==> config.mk <==
export PLATFORM = asap7
export DESIGN_NAME = arbitro_destino
export DESIGN_NICKNAME = d
export VERILOG_FILES = /design/src/rtl/arbitro_destino_pkg.sv /design/src/rtl/arbitro_destino_sel_clase.sv /design/src/rtl/arbitro_destino.sv
export SDC_FILE = /design/constraint.sdc
export NUM_CORES = 1
export LEC_CHECK = 0
export BUFFER_PORTS_ARGS = -buffer_cell BUFx4_ASAP7_75t_R
export CAP_MARGIN = 30
export CORE_MARGIN = 1
export CORE_UTILIZATION = 54
export CORNER = TC
export DETAILED_ROUTE_END_ITERATION = 6
export GPL_ROUTABILITY_DRIVEN = 0
export GPL_TIMING_DRIVEN = 0
export PLACE_DENSITY = 0.83
export SETUP_SLACK_MARGIN = 50.0
export SYNTH_ARGS = -nofsm -noshare
export SYNTH_HDL_FRONTEND = slang
export SYNTH_SLANG_ARGS = --single-unit
==> constraint.sdc <==
# times in ps, capacitances in fF
create_clock -name clk -period 890 [get_ports clk]
set_input_delay 89 -clock clk [delete_from_list [all_inputs] [get_ports clk]]
set_output_delay 89 -clock clk [all_outputs]
set_load 10 [all_outputs]
==> src/rtl/arbitro_destino_pkg.sv <==
// Shared definitions for the destination arbiter: word field layout, FSM encodings and field helpers.
package arbitro_destino_pkg;

    localparam int ARB_WORD_SIZE = 12;
    localparam int ARB_NUM_CH    = 4;

    localparam int CLASS_MSB = 11;
    localparam int CLASS_LSB = 10;
    localparam int DEST_MSB  = 9;
    localparam int DEST_LSB  = 8;

    localparam logic [1:0] ST_INIT    = 2'b00;
    localparam logic [1:0] ST_IDLE    = 2'b01;
    localparam logic [1:0] ST_ACTIVE  = 2'b10;
    localparam logic [1:0] ST_BLOCKED = 2'b11;

    typedef logic [ARB_WORD_SIZE-1:0] word_t;

    function automatic logic [1:0] dest_of(input word_t w);
        return w[DEST_MSB:DEST_LSB];
    endfunction

    function automatic logic [ARB_NUM_CH-1:0] onehot4(input logic [1:0] idx);
        return 4'b0001 << idx;
    endfunction

endpackage

==> src/rtl/arbitro_destino_sel_clase.sv <==
// Four-way class selector: first non-empty class found scanning upward from ptr (mod 4).
module arbitro_destino_sel_clase
    import arbitro_destino_pkg::*;
(
    input  logic [3:0] empty,
    input  logic [1:0] ptr,
    output logic [1:0] grant,
    output logic       valid
);

    logic [1:0] idx_s;

    // Scan downward so the candidate closest to ptr is the last one written and therefore wins.
    always_comb begin
        grant = 2'd0;
        valid = 1'b0;
        idx_s = 2'd0;
        for (int k = 3; k >= 0; k--) begin
            idx_s = ptr + k[1:0];
            if (!empty[idx_s]) begin
                grant = idx_s;
                valid = 1'b1;
            end else begin
                grant = grant;
                valid = valid;
            end
        end
    end

endmodule

==> src/rtl/arbitro_destino.sv <==
// Destination arbiter: drains 4 class FIFOs into 4 destination FIFOs, one word per cycle.
// Define ROUND_ROBIN_EN for round-robin class selection; default build is strict priority (class 0 first).
module arbitro_destino
    import arbitro_destino_pkg::*;
#(
    parameter int WORD_SIZE = ARB_WORD_SIZE,
    parameter int NUM_CH    = ARB_NUM_CH
) (
    input  logic                        clk,
    input  logic                        reset,
    input  logic [NUM_CH*WORD_SIZE-1:0] data_in_arb,
    input  logic [NUM_CH-1:0]           fifos_empty,
    input  logic [NUM_CH-1:0]           fifos_almost_full,
    output logic [NUM_CH-1:0]           pop,
    output logic [NUM_CH-1:0]           push,
    output logic [WORD_SIZE-1:0]        data_out_arb,
    output logic [4:0]                  cuenta,
    output logic [1:0]                  estado
);

    logic [1:0]           estado_r;
    logic [1:0]           next_s;
    logic [NUM_CH-1:0]    push_r;
    logic [WORD_SIZE-1:0] data_r;
    logic [4:0]           cuenta_r;
    logic [1:0]           blk_r;
    logic [1:0]           ptr_s;
    logic [1:0]           grant_s;
    logic                 valid_s;
    logic [NUM_CH-1:0]    pop_s;
    logic [WORD_SIZE-1:0] heads_s [NUM_CH];
    logic [WORD_SIZE-1:0] sel_head_s;
    logic [1:0]           sel_dest_s;
    logic [1:0]           blk_dest_s;
    logic                 pop_any_s;

    // Unpack the show-ahead head word of each class FIFO.
    always_comb begin
        for (int i = 0; i < NUM_CH; i++) begin
            heads_s[i] = data_in_arb[i*WORD_SIZE +: WORD_SIZE];
        end
    end

    assign sel_head_s = heads_s[grant_s];
    assign sel_dest_s = dest_of(sel_head_s);
    assign blk_dest_s = dest_of(heads_s[blk_r]);
    assign pop_any_s  = |pop_s;

    arbitro_destino_sel_clase u_sel_clase (
        .empty (fifos_empty),
        .ptr   (ptr_s),
        .grant (grant_s),
        .valid (valid_s)
    );

`ifdef ROUND_ROBIN_EN
    logic [1:0] rr_ptr_r;

    // Round-robin pointer advances past the granted class only when a word is actually popped.
    always_ff @(posedge clk or negedge reset) begin
        if (!reset) begin
            rr_ptr_r <= 2'd0;
        end else if (pop_any_s) begin
            rr_ptr_r <= grant_s + 2'd1;
        end else begin
            rr_ptr_r <= rr_ptr_r;
        end
    end

    assign ptr_s = rr_ptr_r;
`else
    assign ptr_s = 2'd0;
`endif

    // Next-state and pop decode; a blocked head stalls the whole switch to keep head-of-line order.
    always_comb begin
        next_s = estado_r;
        pop_s  = {NUM_CH{1'b0}};
        case (estado_r)
            ST_INIT: begin
                next_s = ST_IDLE;
            end
            ST_IDLE: begin
                if (fifos_empty != {NUM_CH{1'b1}}) begin
                    next_s = ST_ACTIVE;
                end else begin
                    next_s = ST_IDLE;
                end
            end
            ST_ACTIVE: begin
                if (!valid_s) begin
                    next_s = ST_IDLE;
                end else if (fifos_almost_full[sel_dest_s]) begin
                    next_s = ST_BLOCKED;
                end else begin
                    pop_s  = onehot4(grant_s);
                    next_s = ST_ACTIVE;
                end
            end
            ST_BLOCKED: begin
                if (fifos_empty[blk_r] || !fifos_almost_full[blk_dest_s]) begin
                    next_s = ST_ACTIVE;
                end else begin
                    next_s = ST_BLOCKED;
                end
            end
            default: begin
                next_s = ST_INIT;
            end
        endcase
    end

    // State, registered push/data one cycle behind the pop, forwarded-word counter.
    always_ff @(posedge clk or negedge reset) begin
        if (!reset) begin
            estado_r <= ST_INIT;
            push_r   <= {NUM_CH{1'b0}};
            data_r   <= {WORD_SIZE{1'b0}};
            cuenta_r <= 5'd0;
            blk_r    <= 2'd0;
        end else begin
            estado_r <= next_s;
            if (pop_any_s) begin
                push_r   <= onehot4(sel_dest_s);
                data_r   <= sel_head_s;
                cuenta_r <= cuenta_r + 5'd1;
            end else begin
                push_r   <= {NUM_CH{1'b0}};
                data_r   <= data_r;
                cuenta_r <= cuenta_r;
            end
            if (estado_r == ST_ACTIVE) begin
                blk_r <= grant_s;
            end else begin
                blk_r <= blk_r;
            end
        end
    end

    assign pop          = pop_s;
    assign push         = push_r;
    assign data_out_arb = data_r;
    assign cuenta       = cuenta_r;
    assign estado       = estado_r;

endmodule

Yosys cells after proc, flatten, opt, wreduce, memory -nomap -nowiden
Cells that the tools add are included.

word-level totals
  bits in registers = 25
  bits in latches = 0
  memory bits (writable) = 0
  bits in read-only memories = 0
  input bits = 58
  output and inout bits = 27
  logic and storage cells = 52
  memories kept = 0

operators by class
  add/subtract/negate cells = 1
  multipliers = 0
  div/mod/pow operators = 0
  $lt $le $gt $ge = 5
  equal/unequal tests = 4
  shift operators = 2
  mux-type cells = 29
  bitwise operators = 2
  reduce and logical (&&, ||, !) cells = 4

operators with widths
  kind                 count
  $bmux 12 s2          2
  $mux 12              2
  $mux 10              2
  $mux 4               4
  $mux 2               6
  $lt 2x3->1 const B   3
  $mux 1               9
  $pmux 2 s4           1
  $shl 1x2->4 const A  2
  $bmux 1 s2           3
  $ge 3x3->1 const B   2
  $not 2->3            2
  $add 5x1->5 const B  1
  $eq 2x2->1 const B   2
  $ne 4x4->1 const B   1
  $reduce_or 4->1      1
  $eq 2x1->1 const B   1
  $logic_not 2->1      1
  $logic_not 1->1      1
  $logic_or 1x1->1     1

Longest topological paths before layout
Gate-level depths: netlist of the first run.

  word-level depth = 15
  mapped depth = 12
  gate-level depth less buffers = 8

Cells and area by module
A second synthesis of the first run with hierarchy kept.

second synthesis, totals
  cell total of the unflattened synthesis = 244
  area total of the unflattened synthesis = 29.160 um^2

by module, submodules not included
  module                     times used  cells each  area an instance (um^2)  seq. area each (um^2)
  arbitro_destino            1           229         27.775                   9.477
  arbitro_destino_sel_clase  1           15          1.385                    0.000

Least setup slack after synthesis of the first run
Ideal clock, no wire load.

  path kind = input to output
  from = in fifos_empty[0]
  to = out pop[3]
  arrival = 331.8 ps
  data required time = 801.0 ps
  slack = 469.2 ps
  stages = 8
  buffers on the path = 2
  path through = BUFx3 -> AND2x2 -> AO221x1 -> BUFx6f -> AND2x2 -> OA21x2 -> NOR3x1 -> AND3x1

between the ends
  word-level cells in the longest chain between the ends = 10
  elaborated cells on any way between the ends = 12
  those cells by class = shift: 1; mux: 10; bitwise: 1

ends and longest elaborated chain
  what                                        line                             source
  from (decl)                                 arbitro_destino.sv:12            input logic [NUM_CH-1:0] fifos_empty,
  $mux 2                                      arbitro_destino_sel_clase.sv:20  if (!empty[idx_s]) begin
  $not 2->3 (implied by the code)             arbitro_destino.sv:44            assign sel_head_s = heads_s[grant_s];
  $bmux 12 s2                                 arbitro_destino.sv:44
  $mux 12 (implied by the code) (2 in a row)  arbitro_destino.sv:44
  $bmux 1 s2                                  arbitro_destino.sv:93            end else if (fifos_almost_full[sel_dest_s]) begin
  $mux 1 (implied by the code)                arbitro_destino.sv:93
  $mux 4                                      arbitro_destino.sv:93
  $mux 4 (*)                                  arbitro_destino.sv:91            if (!valid_s) begin
  $mux 4 (*)                                  arbitro_destino.sv:79            case (estado_r)
  to (decl)                                   arbitro_destino.sv:14            output logic [NUM_CH-1:0] pop,

Mark *: on every way between the ends. The rest lies on a longest branch, timed or not. The select of a mux whose other input is x is not followed.

Worst setup path after layout of the first run
  from = in fifos_empty[1]
  to = out pop[3]

between the ends
  word-level cells in the longest chain between the ends = 11
  elaborated cells on any way between the ends = 14
  those cells by class = shift: 1; mux: 12; bitwise: 1

ends and longest elaborated chain
  what                                        line
  $mux 2 (2 in a row)                         arbitro_destino_sel_clase.sv:20
  $not 2->3 (implied by the code)             arbitro_destino.sv:44
  $bmux 12 s2                                 arbitro_destino.sv:44
  $mux 12 (implied by the code) (2 in a row)  arbitro_destino.sv:44
  $bmux 1 s2                                  arbitro_destino.sv:93
  $mux 1 (implied by the code)                arbitro_destino.sv:93
  $mux 4                                      arbitro_destino.sv:93
  $mux 4 (*)                                  arbitro_destino.sv:91
  $mux 4 (*)                                  arbitro_destino.sv:79

Marked as above.

==> flow_summary.ini, run 1 <==
[logic_synthesis]
synth_compound_area_share_pct = 27.5
syn_area_um2 = 27.8
synth.distinct_cells = 27
seq_area_frac_synth_pct = 34.1
synthSimpleGateAreaFrac_pct = 22.8
synth_top_area_cell = DFFASRHQNx1
syn_inst = 231
synthAdderAreaFrac_pct = 0.472
synthArstFlopShare_pct = 100
synth_area_per_cell_um2 = 0.120
synth_comb_area_leader = compound AO/OA/AOI/OAI gates
synth.top_cell.area_share_pct = 34.1
synth_flop_cell = DFFASRHQNx1
synth-xor-area-share_pct = 2.41
synth.area.top_cells = DFFASRHQNx1 (34%), INVx1 (8.0%), AO21x1 (7.2%)
synth-seq-cells = 25
yosysWarnings = 1

[timing]
fin_crit_sh_pct = 49.9
finalSetupViolCount = 0
tns_ps = 0
period_needed_ps = 444
skew_ps = 3.53
rsz0062_at_grt = no
finalHoldViolations = 0
fin_hold_ws_ps = 38.9
slew_headroom_pct = 67.7
finalWorstSetupSlack_ps = 446
worst_slew_pin_slew_ps = 103
finalMaxSlewViolations = 0
fmaxAchievable_mhz = 2250

[route]
antenna_left = 0
drt-initial-drc-count = 70
vias = 2315
drc = 0
drtPass1Iterations = 3
vias_per_cell = 5.91
drt-total-wl_um = 574
avgRoutedWirePerCell_um = 1.46

[final_layout]
diodes = 0
fin_util_pct = 78.1
fin_nets = 399
area_delta_synth_final_pct = 40.5
layout-drive-gt1-share_pct = 38.2

[setup_path]
cpLargestDelayFamily = buffers and inverters
critical_path_class = in -> out
r2r_end = data_out_arb[10]$_DFFE_PN0P_
end_kind = output pin
cp.depth = 10
crit_chain = BUFx4 -> INVx1 -> OAI21x1 -> AO221x1 -> BUFx6f -> AND2x2 -> OA21x2 -> NOR3x1 -> AND3x1 -> BUFx4
r2r_cells = 7
r2r_slack_ps = 591
worst-path-max-fanout = 9
arrival_ps = 355
cp_slowest_cell = AO221x1
startpoint_type = input port
crit_required_ps = 801
cpPeakStageDelay_ps = 36
r2r_start = estado[1]$_DFF_PN0_
cp_common_cell = BUFx4
crit_buf_inv = 4

[clock_tree]
cts_buffers = 3
cts-resized-gates = 0
clkTransAtPathRegs_ps = 42
htreeDepth = 1
cts_setup_buffers = 0
clk_latency_ps = 48
clock-sinks = 25
cts_max_path_buffers = 2
root_buffer = BUFx2
hold_buffers = 0
cts_tree = done

[job]
cap_violations = 0

[power]
p_leak_nw = 29.5
p_per_area_nw_per_um2 = 6020
totalPowerFinal_w = 0.000235
switchingPower_w = 0.000115
p_int_w = 0.000120
switching_share_pct = 48.9
pwr-share-clk_pct = 7.5
ir_drop_mv = 1.33
p_comb_share_pct = 66.7
seqPwrFrac_pct = 25.8

[global_route]
grt_max_degree = 26
grt.total_usage_pct = 8.83
grt_pass1_vias = 2272
overflow = 0
grt_pass1_wl_um = 980

[floorplanning]
die_w_um = 9.18
dieHeight_um = 9.18
dieArea_um2 = 84.2
ioPinCount = 85
core_um2 = 50.0
initial_core_util_pct = 55.6
rows = 26

[placed_design]
place_hpwl_um = 509
io_buffers = 81
dp_worst_setup_slack_ps = 450

[min_path]
hold_class = in -> async

[outcome]
status = complete, no violations
[how the worst max path moves through the flow]
stage,startpoint,end
global placement,fifos_empty[1],pop[3]
detailed placement,fifos_empty[1],pop[3]
CTS,fifos_empty[1],pop[3]
finish,fifos_empty[1],pop[3]
global route,fifos_empty[1],pop[3]
floorplan,fifos_empty[0],pop[3]
[synth_stat cells, types with 2 or more instances]
library cell   n
AND2x2        11
AND3x1        16
AND4x1         2
AO21x1        23
AO221x1        2
AOI211x1      10
AOI21x1       10
BUFx2          7
BUFx3          2
BUFx6f         4
DFFASRHQNx1   25
INVx1         51
NAND2x1       21
NOR2x1        10
OA211x2       14
OA21x2         2
OAI21x1        5
OR3x1          4
OR4x1          2
XNOR2x1        2
XNOR2x2        2
[worst reg2reg max path: stages (launching register included)]
cell	delay, ps
DFFASRHQNx1	78
INVx1	29
NAND2x1	20
OR2x2	28
OR3x1	41
BUFx2	43
AOI211x1	26
AO21x1	21
[metrics by stage]
step	instances	area, um^2
2_1_floorplan	255	28.9
3_3_place_gp	388	38.6
3_5_place_dp	388	38.6
4_1_cts	392	39.1
5_1_grt	392	39.1
6_report	392	39.1
[power groups by stage]
stage | clock, W | combinational, W | sequential [W]
after global routing | 0.0000187 | 0.000163 | 0.0000616
after global placement | 0 | 0.000156 | 0.0000615
final | 0.0000177 | 0.000157 | 0.0000607
after CTS | 0.0000178 | 0.000157 | 0.0000607
after detailed placement | 0 | 0.000157 | 0.0000620
after floorplan | 0 | 0.000118 | 0.0000605
[routing by layer]
metal | up-vias | GRT usage (%) | part of all wire (%) | wire (um)
M1 | 944 | - | - | -
M2 | 1161 | 18.2 | 34 | 194
M3 | 165 | 16.2 | 45 | 256
M4 | 45 | 4.60 | 14 | 81
M5 | 0 | 4.50 | 7.0 | 40
M6 | 0 | 0 | 0 | 0
M7 | - | 0 | 0 | 0
[layout make-up]
class	count	area (um^2)
repair buffers	81	8.27
plain buffers	13	1.27
tie cells	25	1.09
flip-flops and latches	25	9.48
well taps	52	1.52
clock buffers	4	0.423
multi-input cells	141	14.8
fillers	277	11.0
inverters	51	2.23
[kinds of logic (layout without fill, tap and decap cells)]
| family | count (synthesis) | after routing |
|---|---|---|
| compound gates | 66 | 66 |
| xor+xnor | 4 | 4 |
| fa+ha+maj | 1 | 1 |
| buf+inv | 64 | 149 |
| flops | 25 | 25 |
| other cells | 1 | 25 |
| simple gates | 70 | 70 |
[registers in the layout (all words and copies together), names as in the netlist]
signal        flops
push              4
estado            2
cuenta            5
blk_r             2
data_out_arb     12
[cell usage in the layout, fill, tap and decap left out, drive strengths merged, types with 2 or more instances in the layout]
master	count
OA21	2
INV	51
DFFASRHQN	25
XNOR2	4
AO221	2
NOR2	10
BUF	98
OR3	4
AND3	16
AND4	2
AOI21	10
AO21	23
NAND2	22
TIEHI	25
OR4	2
OA211	14
OAI21	5
AND2	11
AOI211	10
Note: power is estimated with default switching activity, not from simulation.
==> inputs of run 2 (changes only) <==
CORE_UTILIZATION = 51   (was 54)
PLACE_DENSITY = 0.79   (was 0.83)
clock period = 460 ps   (was 890 ps; I/O delays follow)
==> run 2 against run 1 <==
Net effect: combinational power grew 93%; flip-flop and latch count is the same; critical path type unchanged; final area grew 0.34%; core utilization shrank 4.9 points; register-to-register slack lost 430 ps.
==> flow_summary.ini, run 2 (synthesis results as in run 1) <==
[outcome]
status = complete, no violations

[final_layout]
finish.instance_area_um2 = 39.2
fin_nets = 400
fin_util_pct = 73.2
layout-drive-gt1-share_pct = 38.4
final_common_cell = BUFx4
fillers = 314
final_cell_mix = BUFx4 (81), INVx1 (51), DFFASRHQNx1 (25), TIEHIx1 (25), AO21x1 (23)
largest_register_ffs = 12
area_delta_synth_final_pct = 41.0
diodes = 0

[timing]
finalMaxSlewViolations = 0
tns_ps = 0
rsz0062_at_grt = no
period_needed_ps = 356
fin_hold_ws_ps = 14.1
fmaxAchievable_mhz = 2810
fin_crit_sh_pct = 77.4
slew_headroom_pct = 67.9
finalHoldViolations = 0
worst_slew_pin_slew_ps = 103
finalSetupViolCount = 0
skew_ps = 4.66

[power]
p_per_area_nw_per_um2 = 11600
switching_share_pct = 48.9
seqPwrFrac_pct = 25.9
p_comb_share_pct = 66.7
p_int_w = 0.000233
p_leak_nw = 29.6
pwr-share-clk_pct = 7.4
ir_drop_mv = 2.51
switchingPower_w = 0.000223
totalPowerFinal_w = 0.000455

[floorplanning]
die_w_um = 9.38
core_um2 = 53.5
initial_core_util_pct = 51.9
rows = 27
ioPinCount = 85
dieArea_um2 = 88.0
dieHeight_um = 9.38

[clock_tree]
cts_tree = done
clkTransAtPathRegs_ps = 40
cts_buffers = 3
clk_latency_ps = 48
cts_max_path_buffers = 2
clock-sinks = 25
cts_setup_buffers = 0
root_buffer = BUFx2
hold_buffers = 1
cts-resized-gates = 0
htreeDepth = 1

[setup_path]
crit_required_ps = 414
arrival_ps = 310
cpPeakStageDelay_ps = 36
crit_chain = BUFx4 -> INVx1 -> OAI21x1 -> AO221x1 -> BUFx6f -> AND2x2 -> OA21x2 -> NOR3x1 -> AND3x1 -> BUFx4
startpoint_type = input port
end_kind = output pin
critical_path_class = in -> out
cp_common_cell = BUFx4
worst-path-max-fanout = 9
cp_slowest_cell = AO221x1

[global_route]
grt_pass1_wl_um = 957
overflow = 0
grt_max_degree = 26
grtUsagem3_pct = 15.3
use_m4_pct = 4.60
top_usage_layer = M2
grtUsagem2_pct = 17.4
grt_pass1_vias = 2251
grt.total_usage_pct = 8.37

[job]
cap_violations = 0

[route]
avgRoutedWirePerCell_um = 1.48
drtPass1Iterations = 3
wl_m4_um = 85
wl_m3_um = 267
drt-total-wl_um = 586
antenna_left = 0
drc = 0
vias_per_cell = 5.91
vias = 2334
drt-initial-drc-count = 46
m2_length_um = 192

[placed_design]
place_area_um2 = 38.7
io_buffers = 81
place_hpwl_um = 519

[min_path]
hold_class = in -> async
[run 2: cell count changes in the layout (fill, tap and decap cells not counted)]
cell,change
BUFx2,+1
[run 2: path summary, 6_finish.rpt]
kind | slack (ps) | to | cells past startpoint | from
max in group asynchronous | 424 | cuenta[3]$_DFFE_PN0P_ | 2 | reset
worst min-delay path | 14 | data_out_arb[1]$_DFFE_PN0P_ | 2 | reset
min in group clk | 41 | data_out_arb[0]$_DFFE_PN0P_ | 4 | data_in_arb[0]
worst max register to register | 159 | data_out_arb[10]$_DFFE_PN0P_ | 7 | estado[1]$_DFF_PN0_
worst max-delay path | 104 | pop[3] | 10 | fifos_empty[1]
worst min register to register | 65 | cuenta[4]$_DFFE_PN0P_ | 2 | cuenta[4]$_DFFE_PN0P_
[run 2: final cells by class]
type | count | area [um^2] | area share [%]
clock buffer | 4 | 0.423 | 1.08
sequential | 25 | 9.48 | 24.2
tie | 25 | 1.09 | 2.79
timing repair buffer | 82 | 8.34 | 21.3
inverter | 51 | 2.23 | 5.69
multi-input combinational | 141 | 14.8 | 37.7
tap | 54 | 1.57 | 4.02
buffer | 13 | 1.27 | 3.24
[run 2: power groups by stage]
stage	registers [W]	logic (W)	clock network, W
floorplan	0.000117	0.000228	0
detailed placement	0.000120	0.000305	0
finish	0.000118	0.000303	0.0000338
global placement	0.000119	0.000302	0
global route	0.000119	0.000314	0.0000358
CTS	0.000118	0.000305	0.0000343
[run 2: layer usage]
metal,share of wire [%],up-vias
M7,0,-
M6,0,0
M5,6.8,0
M4,15,44
M3,46,162
M2,33,1181
M1,-,947
[run 2: stage by stage]
step,std cells,setup slack [ps]
finish,395,104
global route,395,95.5
detailed placement,390,96.1
global placement,390,98.2
floorplan,255,122
CTS,395,106
[run 2: critical path: cells and delay by family]
kind,cells,cell delay (ps)
buffers and inverters,4,104
and+or+nand+nor,3,78
AOI/OAI and AO/OA,3,78
==> inputs of run 3 (changes only) <==
clock period = 350 ps   (was 460 ps; I/O delays follow)
==> run 3 against run 2 <==
Net effect: sequential power increased by 31%; routed wire length increased by 2.6%; critical path depth unchanged; power increased by 35%; largest cell class unchanged; largest power group unchanged.
==> flow_summary.ini, run 3 (synthesis results as in run 1) <==
[outcome]
status = complete, no violations

[floorplanning]
initial_core_util_pct = 51.9
die_w_um = 9.38
ioPinCount = 85
rows = 27
dieArea_um2 = 88.0
core_um2 = 53.5
dieHeight_um = 9.38

[min_path]
hold_class = in -> async

[global_route]
grt.total_usage_pct = 8.62
grt_max_degree = 26
overflow = 0
grt_pass1_wl_um = 1000
grt_pass1_vias = 2334

[final_layout]
fillers = 278
fin_util_pct = 77.4
final_common_cell = BUFx4
final_cell_mix = BUFx4 (73), INVx1 (48), DFFASRHQNx1 (25), TIEHIx1 (25), AO21x1 (23)
layout-drive-gt1-share_pct = 43.5
area_delta_synth_final_pct = 49.1
fin_nets = 413
largest_register_ffs = 12
diodes = 0

[timing]
skew_ps = 4.42
finalMaxSlewViolations = 0
rsz0062_at_grt = yes
finalHoldViolations = 0
worst_slew_pin_slew_ps = 105
slew_headroom_pct = 67.2
finalSetupViolCount = 0
fin_hold_ws_ps = 2.45
fin_crit_sh_pct = 84.9
tns_ps = 0
fmaxAchievable_mhz = 3360
finalWorstSetupSlack_ps = 52.8
period_needed_ps = 297

[placed_design]
place_hpwl_um = 501
dp_worst_setup_slack_ps = -2.91
io_buffers = 81

[setup_path]
crit_required_ps = 315
cp_common_cell = BUFx6f
arrival_ps = 262
cp_slowest_cell = AND3x2
crit_chain = BUFx12f -> NAND2x2 -> OAI21x1 -> AO221x1 -> BUFx6f -> AND2x4 -> OA21x2 -> NOR3x2 -> AND3x2 -> BUFx6f
cpLargestDelayFamily = simple AND/OR/NAND/NOR gates
critical_path_class = in -> out
crit_buf_inv = 3
startpoint_type = input port
worst-path-max-fanout = 7
cpPeakStageDelay_ps = 35
end_kind = output pin

[clock_tree]
clock-sinks = 25
root_buffer = BUFx2
clkTransAtPathRegs_ps = 41
cts_buffers = 3
htreeDepth = 1
clk_latency_ps = 48
cts_max_path_buffers = 2
cts_tree = done

[route]
vias = 2391
wl_m3_um = 276
highest_layer = M5
antenna_left = 0
drt-initial-drc-count = 35
drc = 0
m2_length_um = 202
drt-total-wl_um = 601
avgRoutedWirePerCell_um = 1.47
drtPass1Iterations = 3
wl_m4_um = 80
vias_per_cell = 5.86

[power]
totalPowerFinal_w = 0.000616
ir_drop_mv = 3.00
p_leak_nw = 33.2
p_per_area_nw_per_um2 = 14900

[job]
cap_violations = 0
## run 3: changes by cell type in the layout (fill, tap and decap cells not counted), moves of 3 or more
cell / change
BUFx4f: +3
INVx1: -3
AND3x2: +3
AND3x1: -3
AND2x2: -3
BUFx6f: +4
BUFx4: -8
AND2x4: +3
BUFx3: +13
## run 3: what timing repair did
item                       in CTS  in global routing
pin swaps                      11                 12
resized for setup              15                  8
setup buffers                   3                 10
hold endpoints to repair       25                  0
setup endpoints to repair       5                 12
cloned                          0                  0
hold buffers                    1                  0
## run 3: cell type report
class / count / area, um^2 / share of cell area [%]
buffer: 13 / 1.57 / 3.80
clock buffer: 4 / 0.423 / 1.02
tap: 54 / 1.57 / 3.80
inverter: 51 / 2.30 / 5.56
multi-input combinational: 141 / 15.3 / 36.8
tie: 25 / 1.09 / 2.64
timing repair buffer: 95 / 9.74 / 23.5
sequential: 25 / 9.48 / 22.9
## run 3: worst paths after layout
check	start	to	slack [ps]	depth (start not counted)
max in group asynchronous	reset	estado[1]$_DFF_PN0_	325	2
min reg2reg	cuenta[4]$_DFFE_PN0P_	cuenta[4]$_DFFE_PN0P_	63	2
min in group clk	data_in_arb[11]	data_out_arb[11]$_DFFE_PN0P_	30	4
max reg2reg	blk_r[1]$_DFFE_PN0P_	estado[0]$_DFF_PN0_	61	8
max	fifos_empty[2]	pop[1]	53	10
min	reset	data_out_arb[5]$_DFFE_PN0P_	2	2
## run 3: stage by stage
step	instance area (um^2)	instances
floorplan	29.3	255
global placement	39.2	390
detailed placement	39.2	390
CTS	40.3	398
global route	41.5	408
finish	41.5	408
## run 3: report_power, final
group / leakage (nW) / switching [W] / internal, W
Clock: 0.512 / 0.0000243 / 0.0000209
Sequential: 4.27 / 0.0000222 / 0.000132
Combinational: 28.4 / 0.000251 / 0.000166
Total: 33.2 / 0.000297 / 0.000319
## run 3: metal layers
metal	vias to the layer above	GRT usage (%)
M5	0	3.78
M7	-	0
M2	1196	18.3
M3	168	16.1
M1	972	-
M6	0	0
M4	55	4.27
## run 3: worst reg2reg max path, stage by stage, from the launching register on
cell and delay (ps):
DFFASRHQNx1 70, BUFx2 40, OA211x2 41, AO21x1 34, NAND2x1 15, OA211x2 27, INVx1 7, OA211x2 34
AO21x1 23
